[config.mk]
export PLATFORM = asap7
export DESIGN_NAME = pipe_reg_de
export DESIGN_NICKNAME = d
export VERILOG_FILES = /design/src/rtl/pipe_reg_de.sv
export SDC_FILE = /design/constraint.sdc
export NUM_CORES = 1
export LEC_CHECK = 0
export BUFFER_PORTS_ARGS = -buffer_cell BUFx2_ASAP7_75t_R
export CORE_ASPECT_RATIO = 1.5
export CORE_MARGIN = 1
export CORE_UTILIZATION = 39
export CORNER = BC
export CTS_BUF_LIST = BUFx4_ASAP7_75t_R
export DETAILED_ROUTE_END_ITERATION = 10
export HOLD_SLACK_MARGIN = 5.0
export PLACE_DENSITY = 0.67
export RECOVER_POWER = 25
export SLEW_MARGIN = 20
export SYNTH_ARGS = -nofsm -noshare
export SYNTH_HDL_FRONTEND = slang
export SYNTH_SLANG_ARGS = --single-unit
export TNS_END_PERCENT = 10
[constraint.sdc]
# times in ps, capacitances in fF
create_clock -name clk -period 140 [get_ports clk]
set_input_delay 7 -clock clk [delete_from_list [all_inputs] [get_ports clk]]
set_output_delay 7 -clock clk [all_outputs]
set_load 2 [all_outputs]
[src/rtl/pipe_reg_de.sv]
// Decode-to-execute pipeline register with stall/flush handling and optional
// stall/flush performance counters (enabled by defining PIPE_PERF_CNT_EN).
module pipe_reg_de #(
  parameter int unsigned DATA_W  = 32,
  parameter int unsigned RADDR_W = 5,
  parameter int unsigned CTRL_W  = 16,
  parameter int unsigned CNT_W   = 32
) (
  input  logic               clk,
  input  logic               rst,
  input  logic               stall,
  input  logic               flush,
  input  logic               valid_d,
  input  logic [CTRL_W-1:0]  ctrl_d,
  input  logic [DATA_W-1:0]  rd1_d,
  input  logic [DATA_W-1:0]  rd2_d,
  input  logic [DATA_W-1:0]  pc_d,
  input  logic [DATA_W-1:0]  imm_ext_d,
  input  logic [DATA_W-1:0]  pc_plus4_d,
  input  logic [RADDR_W-1:0] rd_d,
  output logic               valid_e,
  output logic [CTRL_W-1:0]  ctrl_e,
  output logic [DATA_W-1:0]  rd1_e,
  output logic [DATA_W-1:0]  rd2_e,
  output logic [DATA_W-1:0]  pc_e,
  output logic [DATA_W-1:0]  imm_ext_e,
  output logic [DATA_W-1:0]  pc_plus4_e,
  output logic [RADDR_W-1:0] rd_e,
  output logic [CNT_W-1:0]   stall_cnt,
  output logic [CNT_W-1:0]   flush_cnt
);

  logic               valid_q;
  logic [CTRL_W-1:0]  ctrl_q;
  logic [DATA_W-1:0]  rd1_q;
  logic [DATA_W-1:0]  rd2_q;
  logic [DATA_W-1:0]  pc_q;
  logic [DATA_W-1:0]  imm_ext_q;
  logic [DATA_W-1:0]  pc_plus4_q;
  logic [RADDR_W-1:0] rd_q;

  // Priority rst > flush > stall > load; a bubble always carries zero control.
  always_ff @(posedge clk) begin
    if (rst) begin
      valid_q    <= 1'b0;
      ctrl_q     <= '0;
      rd_q       <= '0;
      rd1_q      <= '0;
      rd2_q      <= '0;
      pc_q       <= '0;
      imm_ext_q  <= '0;
      pc_plus4_q <= '0;
    end else if (flush) begin
      valid_q <= 1'b0;
      ctrl_q  <= '0;
      rd_q    <= '0;
    end else if (!stall) begin
      valid_q    <= valid_d;
      ctrl_q     <= valid_d ? ctrl_d : '0;
      rd_q       <= rd_d;
      rd1_q      <= rd1_d;
      rd2_q      <= rd2_d;
      pc_q       <= pc_d;
      imm_ext_q  <= imm_ext_d;
      pc_plus4_q <= pc_plus4_d;
    end
  end

  assign valid_e    = valid_q;
  assign ctrl_e     = ctrl_q;
  assign rd_e       = rd_q;
  assign rd1_e      = rd1_q;
  assign rd2_e      = rd2_q;
  assign pc_e       = pc_q;
  assign imm_ext_e  = imm_ext_q;
  assign pc_plus4_e = pc_plus4_q;

`ifdef PIPE_PERF_CNT_EN
  logic [CNT_W-1:0] stall_cnt_q;
  logic [CNT_W-1:0] flush_cnt_q;

  // Saturating counters; a stall that coincides with a flush counts as a flush.
  always_ff @(posedge clk) begin
    if (rst) begin
      stall_cnt_q <= '0;
      flush_cnt_q <= '0;
    end else begin
      if (stall && !flush && (stall_cnt_q != '1)) begin
        stall_cnt_q <= stall_cnt_q + CNT_W'(1);
      end
      if (flush && (flush_cnt_q != '1)) begin
        flush_cnt_q <= flush_cnt_q + CNT_W'(1);
      end
    end
  end

  assign stall_cnt = stall_cnt_q;
  assign flush_cnt = flush_cnt_q;
`else
  assign stall_cnt = '0;
  assign flush_cnt = '0;
`endif

endmodule

==> impl_metrics.py, run 1 <==
metrics = {
    "outcome": {
        "status": "finished with violations",
        "violations": "negative setup slack",
    },
    "routing": {
        "drc_errors": 0,
        "drt_iter0_markers": 141,
        "firstDrtPassIters": 4,
        "postRouteAntennaNets": 0,
        "viasPerCell": 5.667,
        "wl_per_cell_um": 1.814,
        "routed_wl_mm": 3.650,
        "vias": 11400,
    },
    "global_routing": {
        "grt_overflow": 0,
        "first_global_vias": 9398,
        "grt_usage": 0.09884,
        "grt_pass1_wl_mm": 4.527,
        "grt_max_degree": 51,
    },
    "power": {
        "pwr_density_cell_nw_per_um2": 24210,
        "total_power_w": 0.004562,
        "power_leakage_nw": 117.1,
        "vdd_ir_drop_max_v": 0.008161,
    },
    "final_layout": {
        "drive_gt1_frac": 0.6742,
        "final_common_cell": "BUFx2",
        "area_growth_pct": 69.39,
        "multiInputGateArea_um2": 38.58,
        "diodes": 0,
        "utilization": 0.6694,
        "ff_latch_area_um2": 53.07,
        "fillers": 1166,
        "nets": 2033,
        "final_cell_mix": "822 x BUFx2, 183 x INVx1, 183 x BUFx3",
    },
    "job": {
        "drv_cap": 0,
    },
    "clock_tree": {
        "cts_tree": "done",
        "clk_pin_slew_ps": 24,
        "clk_latency_ps": 59,
        "numCtsBuffers": 17,
        "clock-sinks": 182,
        "root_buffer": "BUFx4",
        "clk_path_buf_depth": 2,
        "cts_htree_levels": 4,
    },
    "timing": {
        "setup_slack_ps": -3.735,
        "worstMarginPinSlew_ps": 124.6,
        "hold_viol_final": 0,
        "setup_violations": 8,
        "period_minus_slack_ps": 143.7,
        "slew_headroom": 0.6105,
        "fin_worst_skew_ps": 0,
        "holdWs_ps": 2.142,
        "min_period_over_period": 1.027,
        "drv_slew": 0,
        "timing.fmax_mhz": 6957,
        "rsz0062_at_grt": "yes",
    },
    "worst_hold_path": {
        "hp-class": "primary input to register",
    },
    "floorplan": {
        "rows": 76,
        "core_um2": 281.5,
        "start_util": 0.3952,
        "dieArea_um2": 358.2,
        "die_h_um": 22.68,
        "io_pins": 432,
        "die_width_um": 15.79,
    },
    "critical_path": {
        "path_buf_inv": 4,
        "worstPathRequired_ps": 189,
        "path_common_cell": "BUFx2",
        "rrSetupSlack_ps": 32,
        "crit_chain": "BUFx2, BUFx2, OR2x6, BUFx2, NAND2x1, OA211x2, BUFx2",
        "slowest_delay_ps": 58,
        "cp_top_family": "buffers and inverters",
        "startpoint_type": "primary input",
        "arrival_ps": 193,
        "endpoint_kind": "register",
        "crit_slowest_cell": "BUFx2",
        "critPathKind": "primary input to register",
        "cp_max_fo": 38,
    },
    "placement": {
        "place_congestion": 0.5659,
        "dp_hpwl_mm": 2.111,
        "io_buffers": 367,
    },
    "synthesis": {
        "ys_types": 14,
        "avgSynthCellArea_um2": 0.1274,
        "ys_seq_area_frac": 0.4771,
        "ys_ff_latch": 182,
        "netlist_instances": 873,
        "syn-cell-area_um2": 111.2,
        "ys_warn_count": 1,
    },
}
==> cell usage after synthesis <==
cell	instances	area (um2)
OR2x2	7	0.6124
BUFx3	1	0.08748
BUFx12f	11	2.887
NAND2x1	160	14.00
NOR2x1	1	0.08748
AND3x1	16	1.400
OA21x2	16	1.633
AND2x2	16	1.400
DFFHQNx1	182	53.07
INVx1	184	8.048
BUFx2	106	7.727
BUFx6f	6	0.8748
OA211x2	166	19.36
TIELOx1	1	0.04374
==> metal layers <==
layer / vias to the layer above / GRT usage / routed length (um)
M1: 4569 / - / -
M2: 5754 / 0.1836 / 1118
M3: 857 / 0.1953 / 1845
M4: 222 / 0.05624 / 459
M5: 0 / 0.05251 / 227
M6: 0 / 0 / 0
M7: - / 0 / 0
==> cell families after synthesis <==
| kind of cell | count (synthesis) | synth area share |
|---|---|---|
| flops | 182 | 0.4771 |
| simple gates | 200 | 0.1573 |
| other cells | 1 | 0.0003932 |
| compound gates | 182 | 0.1888 |
| buf+inv | 308 | 0.1764 |
==> registers in the layout, summed over array words and instances, names as in the netlist <==
register / flops
imm_ext_e: 32
pc_e: 32
pc_plus4_e: 32
rd1_e: 32
rd2_e: 32
ctrl_e: 16
rd_e: 5
valid_e: 1
==> worst register-to-register path: cells and delay by family (launching register included) <==
kind | cells | stage delay [ps]
AOI/OAI and AO/OA | 1 | 21
buffers and inverters | 2 | 31
DFF | 1 | 42
and+or+nand+nor | 1 | 9
==> what timing repair did <==
action                                  4_1_cts  5_1_grt
pin swaps                                     0        0
hold buffers                                279      336
gates cloned                                  0        0
resized for setup                             0      161
endpoints found under the setup margin        1      163
hold endpoints to repair                    182      182
setup buffers                                 1       14
==> per-stage QoR <==
step           instance area [um2]  setup WS (ps)  TNS, ps  cells
3_5_place_dp                 136.4          1.846        0   1350
6_report                     188.4         -3.735   -14.43   2012
3_3_place_gp                 136.4          3.017        0   1350
2_1_floorplan                114.0          26.02        0    936
4_1_cts                      160.4        0.08037        0   1662
5_1_grt                      188.4         -6.030   -249.6   2012
==> path summary, 6_finish.rpt <==
kind	cells past startpoint	to	from
max	7	imm_ext_e[29]$_SDFFE_PP0P_	flush
min	5	ctrl_e[6]$_SDFFE_PP0N_	rst
max reg2reg	4	rd1_e[17]$_SDFFE_PP0P_	rd1_e[17]$_SDFFE_PP0P_
min reg2reg	3	rd_e[2]$_SDFFE_PP0N_	rd_e[2]$_SDFFE_PP0N_
==> where the power goes <==
part	leakage, nW	switching (W)	internal, W
logic	85.4	0.000504	0.000760
registers	29.5	0.0000866	0.00209
clock network	2.24	0.000762	0.000359
total	117	0.00135	0.00321
==> layout make-up <==
class	instances	share of cell area
clock buffer	17	0.009208
clock inverter	15	0.01014
inverter	184	0.04279
multi-input combinational	382	0.2048
sequential	182	0.2817
tap	152	0.02352
tie	64	0.01486
timing repair buffer	1016	0.4131
(Power assumes the default switching activity.)
==> run 2: changes to the inputs <==
--- a/config.mk
+++ b/config.mk
@@ -5,6 +5,7 @@
 export SDC_FILE = /design/constraint.sdc
 export NUM_CORES = 1
 export LEC_CHECK = 0
+export ABC_AREA = 1
 export BUFFER_PORTS_ARGS = -buffer_cell BUFx2_ASAP7_75t_R
 export CORE_ASPECT_RATIO = 1.5
 export CORE_MARGIN = 1
@@ -13,7 +14,7 @@
 export CTS_BUF_LIST = BUFx4_ASAP7_75t_R
 export DETAILED_ROUTE_END_ITERATION = 10
 export HOLD_SLACK_MARGIN = 5.0
-export PLACE_DENSITY = 0.67
+export PLACE_DENSITY = 0.64
 export RECOVER_POWER = 25
 export SLEW_MARGIN = 20
 export SYNTH_ARGS = -nofsm -noshare
==> impl_metrics.py, run 2 <==
metrics = {
    "power": {
        "pwr_density_cell_nw_per_um2": 20580,
        "p_sw_w": 0.001458,
        "p_int_w": 0.003081,
        "pwr-share-clk": 0.256,
        "power_leakage_nw": 142.8,
        "p_sw_frac": 0.3213,
        "vdd_ir_drop_max_v": 0.01072,
        "seqPwrFrac": 0.459,
        "comb_power_share": 0.284,
    },
    "synthesis": {
        "netlist_instances": 1059,
        "ys_ff_latch": 182,
        "synth_top_area_share": 0.4037,
        "ys_warn_count": 1,
        "synth_ff_type": "DFFHQNx1",
        "ys_types": 12,
        "async_flop_share": 0,
        "avgSynthCellArea_um2": 0.1241,
        "ys_seq_area_frac": 0.4037,
        "synthTopCellsByCount": "188 x NAND2x1, 183 x INVx1, 182 x AOI21x1, 182 x DFFHQNx1, 160 x OAI21x1",
        "syn-cell-area_um2": 131.5,
        "yosysMostFrequentCell": "NAND2x1",
        "synthTopCellsByArea": "DFFHQNx1 40%, AOI21x1 16%, OAI21x1 14%",
        "yosysTopAreaCell": "DFFHQNx1",
    },
    "critical_path": {
        "cp_max_fo": 2,
        "arrival_ps": 129,
        "endpoint_kind": "primary output",
        "startpoint_type": "register",
        "critPathKind": "register to primary output",
        "worstPathRequired_ps": 133,
        "crit_chain": "INVx1, BUFx3",
        "crit_slowest_cell": "DFFHQNx1",
        "cp_top_family": "flip-flops",
        "slowest_delay_ps": 39,
        "path_buf_inv": 2,
    },
    "floorplan": {
        "dieArea_um2": 416.1,
        "rows": 82,
        "start_util": 0.3970,
        "die_h_um": 24.49,
        "io_pins": 432,
        "core_um2": 331.2,
        "die_width_um": 16.99,
    },
    "timing": {
        "holdWs_ps": -33.99,
        "rsz0062_at_grt": "yes",
        "slew_headroom": 0.5594,
        "period_minus_slack_ps": 135.7,
        "timing.fmax_mhz": 7371,
        "hold_viol_final": 13,
        "worstMarginPinSlew_ps": 141.0,
        "fin_worst_skew_ps": 0,
        "drv_slew": 0,
        "setup_violations": 0,
        "min_period_over_period": 0.9691,
    },
    "routing": {
        "wl_m3_mm": 1.990,
        "m2_length_mm": 1.321,
        "dr_wl_m4_um": 563,
        "drt_iter0_markers": 72,
        "viasPerCell": 5.675,
        "vias": 13090,
        "firstDrtPassIters": 3,
        "drc_errors": 0,
        "routed_wl_mm": 4.058,
        "postRouteAntennaNets": 0,
        "wl_per_cell_um": 1.759,
    },
    "placement": {
        "place_congestion": 0.5502,
        "dp_hpwl_mm": 2.480,
        "io_buffers": 367,
        "place_area_um2": 160.9,
    },
    "final_layout": {
        "drive_gt1_frac": 0.5856,
        "final_cell_mix": "952 x BUFx2, 188 x NAND2x1, 182 x AOI21x1, 182 x DFFHQNx1, 160 x OAI21x1",
        "fillers": 1469,
        "utilization": 0.6661,
        "design_area_um2": 220.6,
        "nets": 2316,
        "final_common_cell": "BUFx2",
        "diodes": 0,
        "area_growth_pct": 67.79,
    },
    "job": {
        "drv_cap": 0,
    },
    "outcome": {
        "status": "finished with violations",
        "violations": "negative hold slack",
    },
    "clock_tree": {
        "clock-sinks": 182,
        "cts_tree": "done",
        "clk_path_buf_depth": 2,
        "clk_pin_slew_ps": 24,
        "root_buffer": "BUFx4",
        "numCtsBuffers": 17,
        "clk_latency_ps": 59,
        "cts_htree_levels": 4,
    },
    "global_routing": {
        "first_global_vias": 10730,
        "grt_pass1_wl_mm": 5.407,
        "grt_max_degree": 45,
        "grt_overflow": 0,
        "grt_usage": 0.1013,
    },
    "worst_hold_path": {
        "hp-class": "primary input to register",
    },
}
-- run 2: changes by cell type after synthesis, moves of 17 or more --
| cell | change |
|---|---|
| AOI21x1 | +182 |
| OA211x2 | -166 |
| OAI21x1 | +160 |
| NAND2x1 | +28 |
| BUFx2 | +17 |
-- run 2: final cells by class --
type                    count  area, um2  share of cell area
multi-input cells         548      59.14              0.2681
clock buffers              19      1.939            0.008790
flip-flops and latches    182      53.07              0.2406
well taps                 164      4.782             0.02168
inverters                 183      9.273             0.04204
tie cells                  64      2.799             0.01269
clock inverters            13      1.808            0.008196
repair buffers           1134      87.79              0.3980
-- run 2: logic make-up after synthesis --
family | after synthesis | share of synthesized area
compound gates | 342 | 0.3034
buf+inv | 328 | 0.1462
flops | 182 | 0.4037
other cells | 1 | 0.0003327
simple gates | 206 | 0.1464
-- run 2: power groups by stage --
stage / clock network (W) / registers (W) / logic (W)
global placement: 0 / 0.00215 / 0.000854
detailed placement: 0 / 0.00215 / 0.000855
global route: 0.00123 / 0.00209 / 0.00134
floorplan: 0 / 0.00215 / 0.000594
CTS: 0.00118 / 0.00207 / 0.00103
finish: 0.00116 / 0.00209 / 0.00129
-- run 2: repair_timing --
item,4_1_cts,5_1_grt
resized for setup,0,223
hold buffers,320,388
endpoints found under the hold margin,182,145
setup buffers,0,12
setup endpoints to repair,0,149
-- run 2: through the flow --
stage / hold slack, ps / setup slack [ps] / cells / power, W / setup TNS (ps)
final: -33.99 / 4.329 / 2307 / 0.004539 / 0
after detailed placement: 24.83 / 9.199 / 1555 / 0.003008 / 0
after floorplan: 11.78 / 28.62 / 1122 / 0.002745 / 0
after global routing: -39.43 / -3.464 / 2307 / 0.004665 / -48.62
after CTS: -42.08 / 1.224 / 1907 / 0.004286 / 0
after global placement: 24.69 / 10.67 / 1555 / 0.003006 / 0
-- run 2: final timing paths --
check	startpoint	depth (start not counted)	slack (ps)	end
max	imm_ext_e[9]$_SDFFE_PP0P_	2	4	imm_ext_e[9]
max reg2reg	pc_plus4_e[19]$_SDFFE_PP0P_	5	34	pc_plus4_e[19]$_SDFFE_PP0P_
min	ctrl_d[6]	3	-34	ctrl_e[6]$_SDFFE_PP0N_
min reg2reg	ctrl_e[9]$_SDFFE_PP0N_	3	46	ctrl_e[9]$_SDFFE_PP0N_
-- run 2: per-layer routing --
layer | share of wire | GRT usage
M2 | 0.33 | 0.2103
M3 | 0.49 | 0.1949
M4 | 0.14 | 0.05813
M5 | 0.045 | 0.03505
M6 | 0 | 0
M7 | 0 | 0
-- run 2: tightest hold or removal path, cell delays in order --
cell     delay, ps
BUFx2           11
NAND3x1         12
AOI21x1          7
==> run 3: changes to the inputs <==
--- a/config.mk
+++ b/config.mk
@@ -15,7 +15,6 @@
 export DETAILED_ROUTE_END_ITERATION = 10
 export HOLD_SLACK_MARGIN = 5.0
 export PLACE_DENSITY = 0.64
-export RECOVER_POWER = 25
 export SLEW_MARGIN = 20
 export SYNTH_ARGS = -nofsm -noshare
 export SYNTH_HDL_FRONTEND = slang
==> impl_metrics.py, run 3 (synthesized netlist as in run 2, its figures left out) <==
metrics = {
    "critical_path": {
        "path_buf_inv": 2,
        "arrival_ps": 129,
        "slowest_delay_ps": 39,
        "critPathKind": "register to primary output",
        "worstPathRequired_ps": 133,
        "cp_top_family": "flip-flops",
        "crit_slowest_cell": "DFFHQNx1",
        "endpoint_kind": "primary output",
        "cp_max_fo": 2,
        "crit_chain": "INVx1, BUFx3",
        "startpoint_type": "register",
    },
    "clock_tree": {
        "clk_path_buf_depth": 2,
        "cts_tree": "done",
        "root_buffer": "BUFx4",
        "clock-sinks": 182,
        "numCtsBuffers": 17,
        "clk_pin_slew_ps": 24,
        "cts_htree_levels": 4,
        "clk_latency_ps": 59,
    },
    "timing": {
        "min_period_over_period": 0.9688,
        "setup_violations": 0,
        "rsz0062_at_grt": "yes",
        "setup_slack_ps": 4.368,
        "holdWs_ps": -33.99,
        "period_minus_slack_ps": 135.6,
        "timing.fmax_mhz": 7373,
        "slew_headroom": 0.5594,
        "worstMarginPinSlew_ps": 141.0,
        "hold_viol_final": 13,
        "finalSetupTns_ps": 0,
        "fin_worst_skew_ps": 0,
        "drv_slew": 0,
    },
    "floorplan": {
        "core_um2": 331.2,
        "dieArea_um2": 416.1,
        "die_h_um": 24.49,
        "rows": 82,
        "io_pins": 432,
        "die_width_um": 16.99,
        "start_util": 0.3970,
    },
    "routing": {
        "viasPerCell": 5.679,
        "firstDrtPassIters": 3,
        "drt_iter0_markers": 72,
        "vias": 13100,
        "wl_per_cell_um": 1.760,
        "drc_errors": 0,
        "routed_wl_mm": 4.060,
        "postRouteAntennaNets": 0,
    },
    "global_routing": {
        "grt_overflow": 0,
        "grt_max_degree": 45,
        "grt_pass1_wl_mm": 5.407,
        "first_global_vias": 10730,
        "grt_usage": 0.1013,
    },
    "final_layout": {
        "fillers": 1466,
        "nets": 2316,
        "final_cells": 2307,
        "drive_gt1_frac": 0.5903,
        "final_common_cell": "BUFx2",
        "final_cell_mix": "951 x BUFx2, 188 x NAND2x1, 182 x AOI21x1, 182 x DFFHQNx1, 160 x OAI21x1",
        "diodes": 0,
        "design_area_um2": 220.8,
        "area_growth_pct": 67.92,
    },
    "power": {
        "vdd_ir_drop_max_v": 0.01072,
        "power_leakage_nw": 143.0,
        "pwr_density_cell_nw_per_um2": 20580,
    },
    "job": {
        "drv_cap": 0,
    },
    "worst_hold_path": {
        "hp-class": "primary input to register",
    },
    "placement": {
        "place_area_um2": 160.9,
        "pre_cts_slack_ps": 9.199,
        "place_congestion": 0.5502,
        "dp_hpwl_mm": 2.480,
        "placedCellCount": 1555,
        "io_buffers": 367,
    },
    "outcome": {
        "violations": "negative hold slack",
        "status": "finished with violations",
    },
}
==> run 3: cell count changes in the layout (fill, tap and decap cells not counted) <==
cell,change
BUFx3,+1
BUFx2,-1
INVx1,-10
INVx2,+10
==> run 3: per-stage QoR <==
stage	power [W]	utilization
2_1_floorplan	0.002745	-
3_3_place_gp	0.003006	0.4858
3_5_place_dp	0.003008	0.4858
4_1_cts	0.004286	0.5675
5_1_grt	0.004667	0.6666
6_report	0.004542	0.6666
==> run 3: final cells by class <==
| class | count | area [um2] | share of cell area |
|---|---|---|---|
| Timing Repair Buffer | 1134 | 87.80 | 0.3977 |
| Multi-Input combinational cell | 548 | 59.14 | 0.2679 |
| Sequential cell | 182 | 53.07 | 0.2404 |
| Inverter | 183 | 9.419 | 0.04267 |
| Tap cell | 164 | 4.782 | 0.02166 |
| Tie cell | 64 | 2.799 | 0.01268 |
| Clock buffer | 19 | 1.939 | 0.008784 |
| Clock inverter | 13 | 1.808 | 0.008190 |
==> run 3: power by group <==
group	switching (W)	internal, W	leakage [nW]
combinational	0.000651	0.000640	111
clock	0.000774	0.000389	2.35
sequential	0.0000348	0.00205	29.8
total	0.00146	0.00308	143
==> run 3: per-layer routing <==
metal | global-route usage | wire length [um] | up-vias | part of all wire
M7 | 0 | 0 | - | 0
M6 | 0 | 0 | 0 | 0
M5 | 0.03505 | 183 | 0 | 0.045
M4 | 0.05813 | 564 | 190 | 0.14
M3 | 0.1949 | 1990 | 912 | 0.49
M2 | 0.2103 | 1321 | 6705 | 0.33
M1 | - | - | 5295 | -
==> run 3: path summary, 6_finish.rpt <==
path	startpoint	endpoint	slack [ps]	cells past startpoint
min reg2reg	ctrl_e[9]$_SDFFE_PP0N_	ctrl_e[9]$_SDFFE_PP0N_	46	3
min	ctrl_d[6]	ctrl_e[6]$_SDFFE_PP0N_	-34	3
max reg2reg	pc_plus4_e[19]$_SDFFE_PP0P_	pc_plus4_e[19]$_SDFFE_PP0P_	34	5
max	imm_ext_e[9]$_SDFFE_PP0P_	imm_ext_e[9]	4	2
==> run 3: worst min-delay path, cell delays in order <==
cell and delay [ps]:
BUFx2 11, NAND3x1 12, AOI21x1 7
==> run 3: what timing repair did <==
item,in CTS,in global routing
setup endpoints to repair,0,149
endpoints found under the hold margin,182,145
resized for setup,0,223
setup buffers,0,12
hold buffers,320,388
